[src/rtl/oflow_rx_pkg.sv]
// Shared definitions for the overflow event receiver: notification bit positions,
// CPU register offsets, accept-FSM states and event-entry field widths.
package oflow_rx_pkg;

    localparam int unsigned MARKER_BIT    = 9;
    localparam int unsigned TYPE_BIT      = 8;
    localparam int unsigned WORD_W        = MARKER_BIT + 1;

    localparam int unsigned TYPE_WIDTH    = 1;
    localparam int unsigned TS_WIDTH      = 16;
    localparam int unsigned TS_LSB        = 16;
    localparam int unsigned EVT_VALID_BIT = 15;

    localparam logic [1:0] REG_STATUS  = 2'd0;
    localparam logic [1:0] REG_EVENT   = 2'd1;
    localparam logic [1:0] REG_PENDING = 2'd2;
    localparam logic [1:0] REG_CONTROL = 2'd3;

    localparam int unsigned STAT_EMPTY_BIT     = 0;
    localparam int unsigned STAT_FULL_BIT      = 1;
    localparam int unsigned STAT_MALFORMED_BIT = 2;
    localparam int unsigned STAT_COUNT_LSB     = 8;

    localparam int unsigned CTL_IRQ_EN_BIT  = 0;
    localparam int unsigned CTL_CLR_MAL_BIT = 1;

    typedef enum logic [1:0] {
        S_IDLE    = 2'd0,
        S_CAPTURE = 2'd1,
        S_ACK     = 2'd2
    } rx_state_e;

    // Stored entry is {type, core, task}.
    function automatic int unsigned entry_width(input int unsigned key_width);
        return TYPE_WIDTH + 2 * key_width;
    endfunction

endpackage

[src/rtl/oflow_rx_fifo.sv]
// Single-clock event queue: push/pop in the same cycle both complete, count 0..DEPTH.
module oflow_rx_fifo #(
    parameter int unsigned WIDTH = 9,
    parameter int unsigned DEPTH = 8
) (
    input  logic                     clk,
    input  logic                     reset,
    input  logic                     i_push,
    input  logic [WIDTH-1:0]         i_data,
    input  logic                     i_pop,
    output logic [WIDTH-1:0]         o_data,
    output logic                     o_full,
    output logic                     o_empty,
    output logic [$clog2(DEPTH):0]   o_count
);

    localparam int unsigned PTR_W = $clog2(DEPTH);
    localparam logic [PTR_W:0] FULL_COUNT = (PTR_W + 1)'(DEPTH);

    logic [WIDTH-1:0] r_mem [DEPTH];
    logic [PTR_W-1:0] r_wr_ptr;
    logic [PTR_W-1:0] r_rd_ptr;
    logic [PTR_W:0]   r_count;
    logic             w_do_push;
    logic             w_do_pop;

    assign o_empty   = (r_count == '0);
    assign o_full    = (r_count == FULL_COUNT);
    assign o_count   = r_count;
    assign o_data    = r_mem[r_rd_ptr];
    assign w_do_pop  = i_pop & ~o_empty;
    assign w_do_push = i_push & (~o_full | w_do_pop);

    always_ff @(posedge clk) begin
        if (w_do_push) begin
            r_mem[r_wr_ptr] <= i_data;
        end
    end

    // Pointers are log2(DEPTH) wide, so wrap modulo DEPTH falls out of the adder.
    always_ff @(posedge clk or posedge reset) begin
        if (reset) begin
            r_wr_ptr <= '0;
            r_rd_ptr <= '0;
            r_count  <= '0;
        end else begin
            if (w_do_push) begin
                r_wr_ptr <= r_wr_ptr + 1'b1;
            end
            if (w_do_pop) begin
                r_rd_ptr <= r_rd_ptr + 1'b1;
            end
            case ({w_do_push, w_do_pop})
                2'b10:   r_count <= r_count + 1'b1;
                2'b01:   r_count <= r_count - 1'b1;
                default: r_count <= r_count;
            endcase
        end
    end

endmodule

[src/rtl/oflow_event_receiver.sv]
// Receives overflow/underflow notifications, queues them for the CPU and tracks
// per-task pending overflows. Define OFLOW_RX_TIMESTAMP_EN to stamp events.
module oflow_event_receiver
    import oflow_rx_pkg::*;
#(
    parameter int unsigned KEY_WIDTH = 4,
    parameter int unsigned DEPTH     = 8
) (
    input  logic                        clk,
    input  logic                        reset,
    input  logic                        evt_write,
    input  logic [31:0]                 evt_writedata,
    output logic                        evt_waitrequest,
    input  logic [1:0]                  cpu_address,
    input  logic                        cpu_read,
    output logic [31:0]                 cpu_readdata,
    input  logic                        cpu_write,
    input  logic [31:0]                 cpu_writedata,
    output logic                        irq,
    output logic [(1<<KEY_WIDTH)-1:0]   oflow_pending
);

    localparam int unsigned CNT_W   = $clog2(DEPTH) + 1;
    localparam int unsigned ENTRY_W = entry_width(KEY_WIDTH);
`ifdef OFLOW_RX_TIMESTAMP_EN
    localparam int unsigned FIFO_W  = ENTRY_W + TS_WIDTH;
`else
    localparam int unsigned FIFO_W  = ENTRY_W;
`endif

    rx_state_e                  r_state;
    rx_state_e                  w_next;
    logic [WORD_W-1:0]          r_word;
    logic                       w_capture;
    logic                       w_push;
    logic                       w_bad;
    logic                       w_pop;
    logic                       w_full;
    logic                       w_empty;
    logic [CNT_W-1:0]           w_count;
    logic [ENTRY_W-1:0]         w_entry;
    logic [FIFO_W-1:0]          w_fifo_din;
    logic [FIFO_W-1:0]          w_head;
    logic [(1<<KEY_WIDTH)-1:0]  r_pending;
    logic                       r_malformed;
    logic                       r_irq_en;
    logic                       r_irq;
    logic [31:0]                w_rdata;
    logic [31:0]                r_readdata;
    logic                       w_ctl_wr;
    logic                       w_unused;

    assign w_unused = ^{evt_writedata[31:WORD_W], cpu_writedata[31:2]};

    always_ff @(posedge clk or posedge reset) begin
        if (reset) begin
            r_state <= S_IDLE;
        end else begin
            r_state <= w_next;
        end
    end

    // Full is only checked in IDLE; pops can only make room, so CAPTURE can always push.
    always_comb begin
        w_next    = r_state;
        w_capture = 1'b0;
        w_push    = 1'b0;
        w_bad     = 1'b0;
        case (r_state)
            S_IDLE: begin
                if (evt_write && !w_full) begin
                    w_next    = S_CAPTURE;
                    w_capture = 1'b1;
                end
            end
            S_CAPTURE: begin
                w_next = S_ACK;
                w_push = r_word[MARKER_BIT];
                w_bad  = ~r_word[MARKER_BIT];
            end
            S_ACK:   w_next = S_IDLE;
            default: w_next = S_IDLE;
        endcase
    end

    assign evt_waitrequest = (r_state != S_ACK);

    always_ff @(posedge clk or posedge reset) begin
        if (reset) begin
            r_word <= '0;
        end else if (w_capture) begin
            r_word <= evt_writedata[WORD_W-1:0];
        end
    end

    assign w_entry = {r_word[TYPE_BIT], r_word[2*KEY_WIDTH-1:0]};

`ifdef OFLOW_RX_TIMESTAMP_EN
    logic [TS_WIDTH-1:0] r_ts;

    always_ff @(posedge clk or posedge reset) begin
        if (reset) begin
            r_ts <= '0;
        end else begin
            r_ts <= r_ts + 1'b1;
        end
    end

    assign w_fifo_din = {r_ts, w_entry};
`else
    assign w_fifo_din = w_entry;
`endif

    assign w_pop = cpu_read && (cpu_address == REG_EVENT) && !w_empty;

    oflow_rx_fifo #(
        .WIDTH (FIFO_W),
        .DEPTH (DEPTH)
    ) u_fifo (
        .clk     (clk),
        .reset   (reset),
        .i_push  (w_push),
        .i_data  (w_fifo_din),
        .i_pop   (w_pop),
        .o_data  (w_head),
        .o_full  (w_full),
        .o_empty (w_empty),
        .o_count (w_count)
    );

    assign w_ctl_wr = cpu_write && (cpu_address == REG_CONTROL);

    always_ff @(posedge clk or posedge reset) begin
        if (reset) begin
            r_pending   <= '0;
            r_malformed <= 1'b0;
            r_irq_en    <= 1'b0;
            r_irq       <= 1'b0;
        end else begin
            if (w_push) begin
                r_pending[r_word[KEY_WIDTH-1:0]] <= r_word[TYPE_BIT];
            end
            if (w_bad) begin
                r_malformed <= 1'b1;
            end else if (w_ctl_wr && cpu_writedata[CTL_CLR_MAL_BIT]) begin
                r_malformed <= 1'b0;
            end
            if (w_ctl_wr) begin
                r_irq_en <= cpu_writedata[CTL_IRQ_EN_BIT];
            end
            r_irq <= r_irq_en & ~w_empty;
        end
    end

    always_comb begin
        w_rdata = '0;
        case (cpu_address)
            REG_STATUS: begin
                w_rdata[STAT_EMPTY_BIT]               = w_empty;
                w_rdata[STAT_FULL_BIT]                = w_full;
                w_rdata[STAT_MALFORMED_BIT]           = r_malformed;
                w_rdata[STAT_COUNT_LSB +: CNT_W]      = w_count;
            end
            REG_EVENT: begin
                if (!w_empty) begin
                    w_rdata[EVT_VALID_BIT]  = 1'b1;
                    w_rdata[ENTRY_W-1:0]    = w_head[ENTRY_W-1:0];
`ifdef OFLOW_RX_TIMESTAMP_EN
                    w_rdata[TS_LSB +: TS_WIDTH] = w_head[FIFO_W-1:ENTRY_W];
`endif
                end
            end
            REG_PENDING: w_rdata[(1<<KEY_WIDTH)-1:0] = r_pending;
            REG_CONTROL: w_rdata[CTL_IRQ_EN_BIT]     = r_irq_en;
            default:     w_rdata = '0;
        endcase
    end

    always_ff @(posedge clk or posedge reset) begin
        if (reset) begin
            r_readdata <= '0;
        end else begin
            r_readdata <= cpu_read ? w_rdata : '0;
        end
    end

    assign cpu_readdata  = r_readdata;
    assign irq           = r_irq;
    assign oflow_pending = r_pending;

endmodule

[config.mk]
export PLATFORM = asap7
export DESIGN_NAME = oflow_event_receiver
export DESIGN_NICKNAME = d
export VERILOG_FILES = /design/src/rtl/oflow_rx_pkg.sv /design/src/rtl/oflow_rx_fifo.sv /design/src/rtl/oflow_event_receiver.sv
export SDC_FILE = /design/constraint.sdc
export NUM_CORES = 1
export LEC_CHECK = 0
export ABC_CLOCK_PERIOD_IN_PS = 240
export BUFFER_PORTS_ARGS = -buffer_cell BUFx4_ASAP7_75t_R
export CORE_ASPECT_RATIO = 0.6
export CORE_UTILIZATION = 35
export CORNER = BC
export CTS_CLUSTER_DIAMETER = 8
export DETAILED_ROUTE_END_ITERATION = 8
export PLACE_DENSITY = 0.59
export SKIP_LAST_GASP = 1
export SYNTH_ARGS = -nofsm -noshare
export SYNTH_HDL_FRONTEND = slang
export SYNTH_SLANG_ARGS = --single-unit
[constraint.sdc]
# times in ps, capacitances in fF
create_clock -name clk -period 240 [get_ports clk]
set_input_delay 60 -clock clk [delete_from_list [all_inputs] [get_ports clk]]
set_output_delay 60 -clock clk [all_outputs]
set_load 2 [all_outputs]
==> results of run 1 <==
-- layout by cell type, fill, tap and decap left out, drive strengths merged, types with 34 or more instances in the layout --
master / count
DFFHQN: 72
NAND2: 38
BUF: 116
OR3: 34
TIEHI: 57
INV: 141
DFFASRHQN: 57
OR4: 78
OA21: 95
-- flip-flops by register name, summed over array words and instances, names as in the netlist --
signal	count
cpu_readdata	16
r_malformed	1
oflow_pending	16
u_fifo.r_wr_ptr	3
r_state	2
r_irq_en	1
irq	1
u_fifo.r_mem	72
r_word	10
u_fifo.r_rd_ptr	3
u_fifo.o_count	4
-- worst max-delay path: cells and delay by family, from the launching register on --
family	cells	cell delay, ps
AO/OA/AOI/OAI	1	24
buffers and inverters	1	17
flip-flops	1	59
AND/OR/NAND/NOR	2	102
-- area by class of cell --
| class | count | area, sq um |
|---|---|---|
| Multi-Input combinational cell | 420 | 43.7 |
| Tap cell | 94 | 2.74 |
| Clock inverter | 6 | 0.481 |
| Tie cell | 73 | 3.19 |
| Sequential cell | 129 | 42.6 |
| Inverter | 135 | 5.98 |
| Fill cell | 1372 | 158 |
| Timing Repair Buffer | 90 | 8.86 |
| Clock buffer | 26 | 6.91 |
-- layer usage --
metal	GRT usage, %	vias to the layer above	wire length (um)
M7	0	-	0
M6	0	0	0
M5	2.20	0	52
M4	3.40	82	291
M3	12.2	546	921
M2	23.4	4004	1140
M1	-	2714	-
-- stage by stage --
step | utilization (%) | area, sq um
final | 42.0 | 114
after CTS | 42.0 | 114
after global placement | 39.2 | 107
after global routing | 42.0 | 114
after floorplan | - | 101
after detailed placement | 39.2 | 107
-- power breakdown --
part           total [W]  switching [W]  internal (W)  leakage (nW)
Sequential       0.00162       0.000202       0.00142          17.4
Clock            0.00122       0.000393      0.000826          7.17
Combinational    0.00216        0.00112       0.00104          39.7
-- logic make-up after synthesis --
logic type	after synthesis	synth area share [%]
adder cells (fa/ha/maj)	1	0.209
AO/OA/AOI/OAI	176	19.3
flip-flops	129	43.6
other	2	0.0896
XOR/XNOR	5	0.821
AND/OR/NAND/NOR	238	24.3
buffers and inverters	202	11.6
-- worst min-delay path by stage --
stage	cells past startpoint	endpoint	slack (ps)	from
6_report	4	r_irq_en	24	cpu_writedata[0]
5_1_grt	4	r_irq_en	24	cpu_writedata[0]
4_1_cts	3	r_malformed	25	cpu_writedata[1]
3_5_place_dp	1	irq	45	r_irq_en
3_3_place_gp	2	u_fifo.r_mem[7][7]	45	u_fifo.r_mem[7][7]
2_1_floorplan	1	irq	43	r_irq_en
==> flow_summary.yaml, run 1 <==
outcome:
  status: "finished, final reports clean"
setup_path:
  worst-path-max-fanout: 10
  crit_type: "reg2reg"
  critPathMaxStageDelay_ps: 59
  rrSetupSlack_ps: 18
  cp.required_ps: 288
  crit_slowest_cell: "DFFASRHQNx1"
  worst_r2r_path_depth: 4
  r2r-end: "u_fifo.r_mem[0][4]"
  r2r_start: "r_state[0]"
  crit_arrival_ps: 270
  crit_chain: "INVx2, AND3x1, AND5x1, OA21x2"
  startpoint: "r_state[0]"
  startpoint_type: "flip-flop"
  end_kind: "flip-flop"
  worstSetupEndpoint: "u_fifo.r_mem[0][4]"
timing:
  drv_slew: 0
  rsz0062_at_grt: "no"
  max_slew.worst_pin.slew_ps: 126
  setup_viol: 0
  setup_ws_ps: 18.5
  timing.hold.ws_ps: 23.7
  max_freq_ghz: 4.51
  period_share_pct: 92.3
  min_period_ps: 222
  clock_skew_ps: 8.39
  fin_setup_tns_ps: 0
  slew_headroom_pct: 60.7
  finalHoldViolCount: 0
yosys:
  synthCells: 753
  synth_top_cell_area_share_pct: 22.1
  synth_commonest_cells: "INVx1, OA21x2, OR4x1"
  ys_ff_latch: 129
  ys.flop_type: "DFFHQNx1"
  syn_avg_cell_area_sq_um: 0.130
  seq_area_frac_synth_pct: 43.6
  ys_async_sr_fraction_pct: 44.2
  synth.most_common_cell: "INVx1"
  synth_cell_types: 36
  yosys-top-cells-area: "DFFASRHQNx1, DFFHQNx1, OA21x2, OR4x1, INVx1"
  synth_warnings: 1
  synth.largest_area_cell: "DFFASRHQNx1"
  synth_area_sq_um: 97.7
placement:
  pre_cts_ws_ps: 11.5
  place_inst: 941
  dp_hpwl_mm: 1.76
  io_buffers: 52
  gp_congestion: 0.575
global_route:
  grt_pass1_wl_mm: 3.55
  grt_max_degree: 47
  gr-total-overflow: 0
  grt_util_all_layers_pct: 8.28
  grt_pass1_vias: 6179
clock_network:
  cts_tree: "done"
  cts.sinks: 129
  postCtsHoldBufs: 0
  clockBufferDepth: 2
  cts-buffers-inserted: 17
  post-cts-setup-buffers: 0
  cts.clk_slew.worst_paths_ps: 10
  cts_resized: 0
  clock_latency_ps: 63
  cts-root-buf: "BUFx8"
  htreeDepth: 4
layout:
  diodes: 0
  drive_above_1_share_pct: 35.8
  fin_cells: 973
  syn_to_final_growth_pct: 17.2
  nets: 938
drt:
  wirelength_mm: 2.40
  drt-vias-per-instance: 7.55
  drt_iter0_drc: 233
  vias: 7346
  detail-route-antenna-nets: 0
  wl_per_cell_um: 2.47
  drcViolationCount: 0
  first_pass_iters: 4
floorplan:
  coreArea_sq_um: 273
  start_util_pct: 35.8
  die_y_um: 14.9
  pin_count: 121
  dieArea_sq_um: 352
  rows: 47
  die_w_um: 23.6
pwr:
  p_leak_nw: 64.3
  total_power_w: 0.00500
  pwr_density_cell_mw_per_mm2: 43700
  vdd_drop_max_mv: 17.2
hold_path:
  min_path_type: "in2reg"
job:
  drv_cap: 0
No activity file was read; power rests on OpenSTA's default activity.
==> inputs of run 2 (changes only) <==
Settings changed: ABC_AREA from default to 1, PLACE_DENSITY 0.59 to default, PLACE_DENSITY_LB_ADDON from default to 0.12.
==> run 2 against run 1 <==
Net effect: via count down 9.8%; synthesized cell count up 3.2%; sequential share of layout area down 0.53 points.
==> flow_summary.yaml, run 2 <==
outcome:
  status: "finished, final reports clean"
layout:
  final_area_sq_um: 116
  fin_cells: 1005
  nFillCells: 1440
  final_common_cell: "NOR2x1"
  nets: 968
  drive_above_1_share_pct: 21.2
  diodes: 0
  layout_common_cells: "NOR2x1, INVx1, NAND2x1"
  largest_register_ffs: 72
  largest_register: "u_fifo.r_mem"
  syn_to_final_growth_pct: 16.2
setup_path:
  crit_chain: "INVx1, NAND2x1, BUFx4"
  crit_type: "reg2out"
  worst-path-max-fanout: 4
  crit_slowest_cell: "DFFASRHQNx1"
  critical_path.top_delay_family: "flip-flops"
  critPathMaxStageDelay_ps: 57
  r2r_start: "u_fifo.o_count[0]"
  end_kind: "output port"
  crit_arrival_ps: 164
  cp.required_ps: 180
  crit_buf_inv: 2
  startpoint: "r_state[1]"
  startpoint_type: "flip-flop"
pwr:
  pwr_density_cell_mw_per_mm2: 43400
  vdd_drop_max_mv: 14.4
  total_power_w: 0.00504
  p_leak_nw: 61.8
timing:
  finalHoldViolCount: 0
  period_share_pct: 93.5
  clock_skew_ps: 7.64
  drv_slew: 0
  min_period_ps: 224
  setup_viol: 0
  setup_ws_ps: 15.6
  fin_setup_tns_ps: 0
  slew_headroom_pct: 60.1
  rsz0062_at_grt: "no"
  max_slew.worst_pin.slew_ps: 128
  max_freq_ghz: 4.46
clock_network:
  cts.sinks: 129
  cts-root-buf: "BUFx8"
  htreeDepth: 4
  cts-buffers-inserted: 17
  cts_tree: "done"
  clockBufferDepth: 2
  cts.clk_slew.worst_paths_ps: 10
  post-cts-setup-buffers: 0
  clock_latency_ps: 62
  cts_resized: 0
  postCtsHoldBufs: 0
placement:
  io_buffers: 52
  post_dp_cell_area_sq_um: 109
  dp_hpwl_mm: 1.60
  place_inst: 973
  gp_congestion: 0.541
  pre_cts_ws_ps: 8.86
yosys:
  synth.largest_area_cell: "DFFASRHQNx1"
  seq_area_frac_synth_pct: 42.6
  ys_async_sr_fraction_pct: 44.2
  synth_commonest_cells: "NOR2x1, INVx1, NAND2x1"
  synth.most_common_cell: "NOR2x1"
  synth_top_cell_area_share_pct: 21.6
  syn_avg_cell_area_sq_um: 0.129
  synth_cell_types: 33
  synth_warnings: 1
  synth_area_sq_um: 99.9
  yosys-top-cells-area: "DFFASRHQNx1, DFFHQNx1, NOR2x1, AOI21x1, NAND2x1"
  synthCells: 777
  ys.flop_type: "DFFHQNx1"
  ys_ff_latch: 129
floorplan:
  pin_count: 121
  dieArea_sq_um: 359
  start_util_pct: 35.4
  die_y_um: 15.1
  coreArea_sq_um: 282
  rows: 48
  die_w_um: 23.8
global_route:
  grt_pass1_vias: 5716
  grt_busiest_layer: "M2"
  gr-total-overflow: 0
  grt.m4_usage_pct: 2.16
  grt_util_all_layers_pct: 7.58
  grtUsagem2_pct: 21.8
  grt_pass1_wl_mm: 3.26
  m3_usage_pct: 11.0
  grt_max_degree: 44
drt:
  drcViolationCount: 0
  drt_iter0_drc: 106
  vias: 6627
  wirelength_mm: 2.17
  wl_per_cell_um: 2.16
  drt-vias-per-instance: 6.59
  detail-route-antenna-nets: 0
  first_pass_iters: 4
job:
  drv_cap: 0
hold_path:
  min_path_type: "in2async"
run 2: cell count changes in the layout (fill, tap and decap cells not counted), sizes merged, moves of 14 or more:
cell and change:
AOI21 +65, OAI21 +24, OR3 -33, OR2 -14, NOR2 +126, AND2 -24
OR4 -78, OA21 -55, AO21 +36, OA211 -32, NAND2 +53
run 2: worst register-to-register path, stage delays in order, from the launching register on:
cell         delay (ps)
DFFASRHQNx1          52
NAND2x2              23
NOR2x1               22
NOR2x1               15
NAND2x1              10
INVx1                11
FAx1                 14
INVx1                13
AND2x2               18
AOI21x1               7
XOR2x2               24
run 2: kinds of logic after synthesis:
kind of cell	synth area share, %
AOI/OAI and AO/OA	21.6
xor gates and xnor gates	1.44
adders and majority gates	0.204
buffers and inverters	10.2
DFF	42.6
other	0.0876
and+or+nand+nor	23.8
run 2: worst paths after layout:
| kind | end | slack [ps] | depth (start not counted) |
|---|---|---|---|
| max | evt_waitrequest | 16 | 3 |
| min | r_state[1] | 13 | 2 |
| max reg2reg | u_fifo.o_count[2] | 17 | 10 |
| min reg2reg | u_fifo.r_mem[3][6] | 45 | 2 |
| max in group asynchronous | oflow_pending[4] | 168 | 3 |
| min in group clk | r_irq_en | 17 | 2 |
run 2: layer usage:
metal	share of wire, %	wire (um)
M2	52	1130
M3	38	817
M4	6.6	143
M5	3.6	78
M6	0	0
M7	0	0
run 2: cell type report:
class / instances / area (sq um) / share of cell area [%]
Multi-Input combinational cell: 471 / 47.0 / 40.5
Inverter: 125 / 5.66 / 4.87
Tap cell: 96 / 2.80 / 2.41
Clock inverter: 5 / 0.365 / 0.314
Timing Repair Buffer: 79 / 7.90 / 6.81
Tie cell: 73 / 3.19 / 2.75
Sequential cell: 129 / 42.6 / 36.7
Clock buffer: 27 / 6.52 / 5.61
run 2: power breakdown:
part,switching (W),internal (W)
registers,0.000205,0.00138
logic,0.00138,0.000929
clock network,0.000384,0.000760
total,0.00197,0.00307
run 2: stage by stage:
stage	hold slack [ps]	utilization [%]
after floorplan	43.1	-
after global placement	44.3	38.7
after detailed placement	44.3	38.7
after CTS	10.9	41.2
after global routing	10.5	41.2
final	13.5	41.2
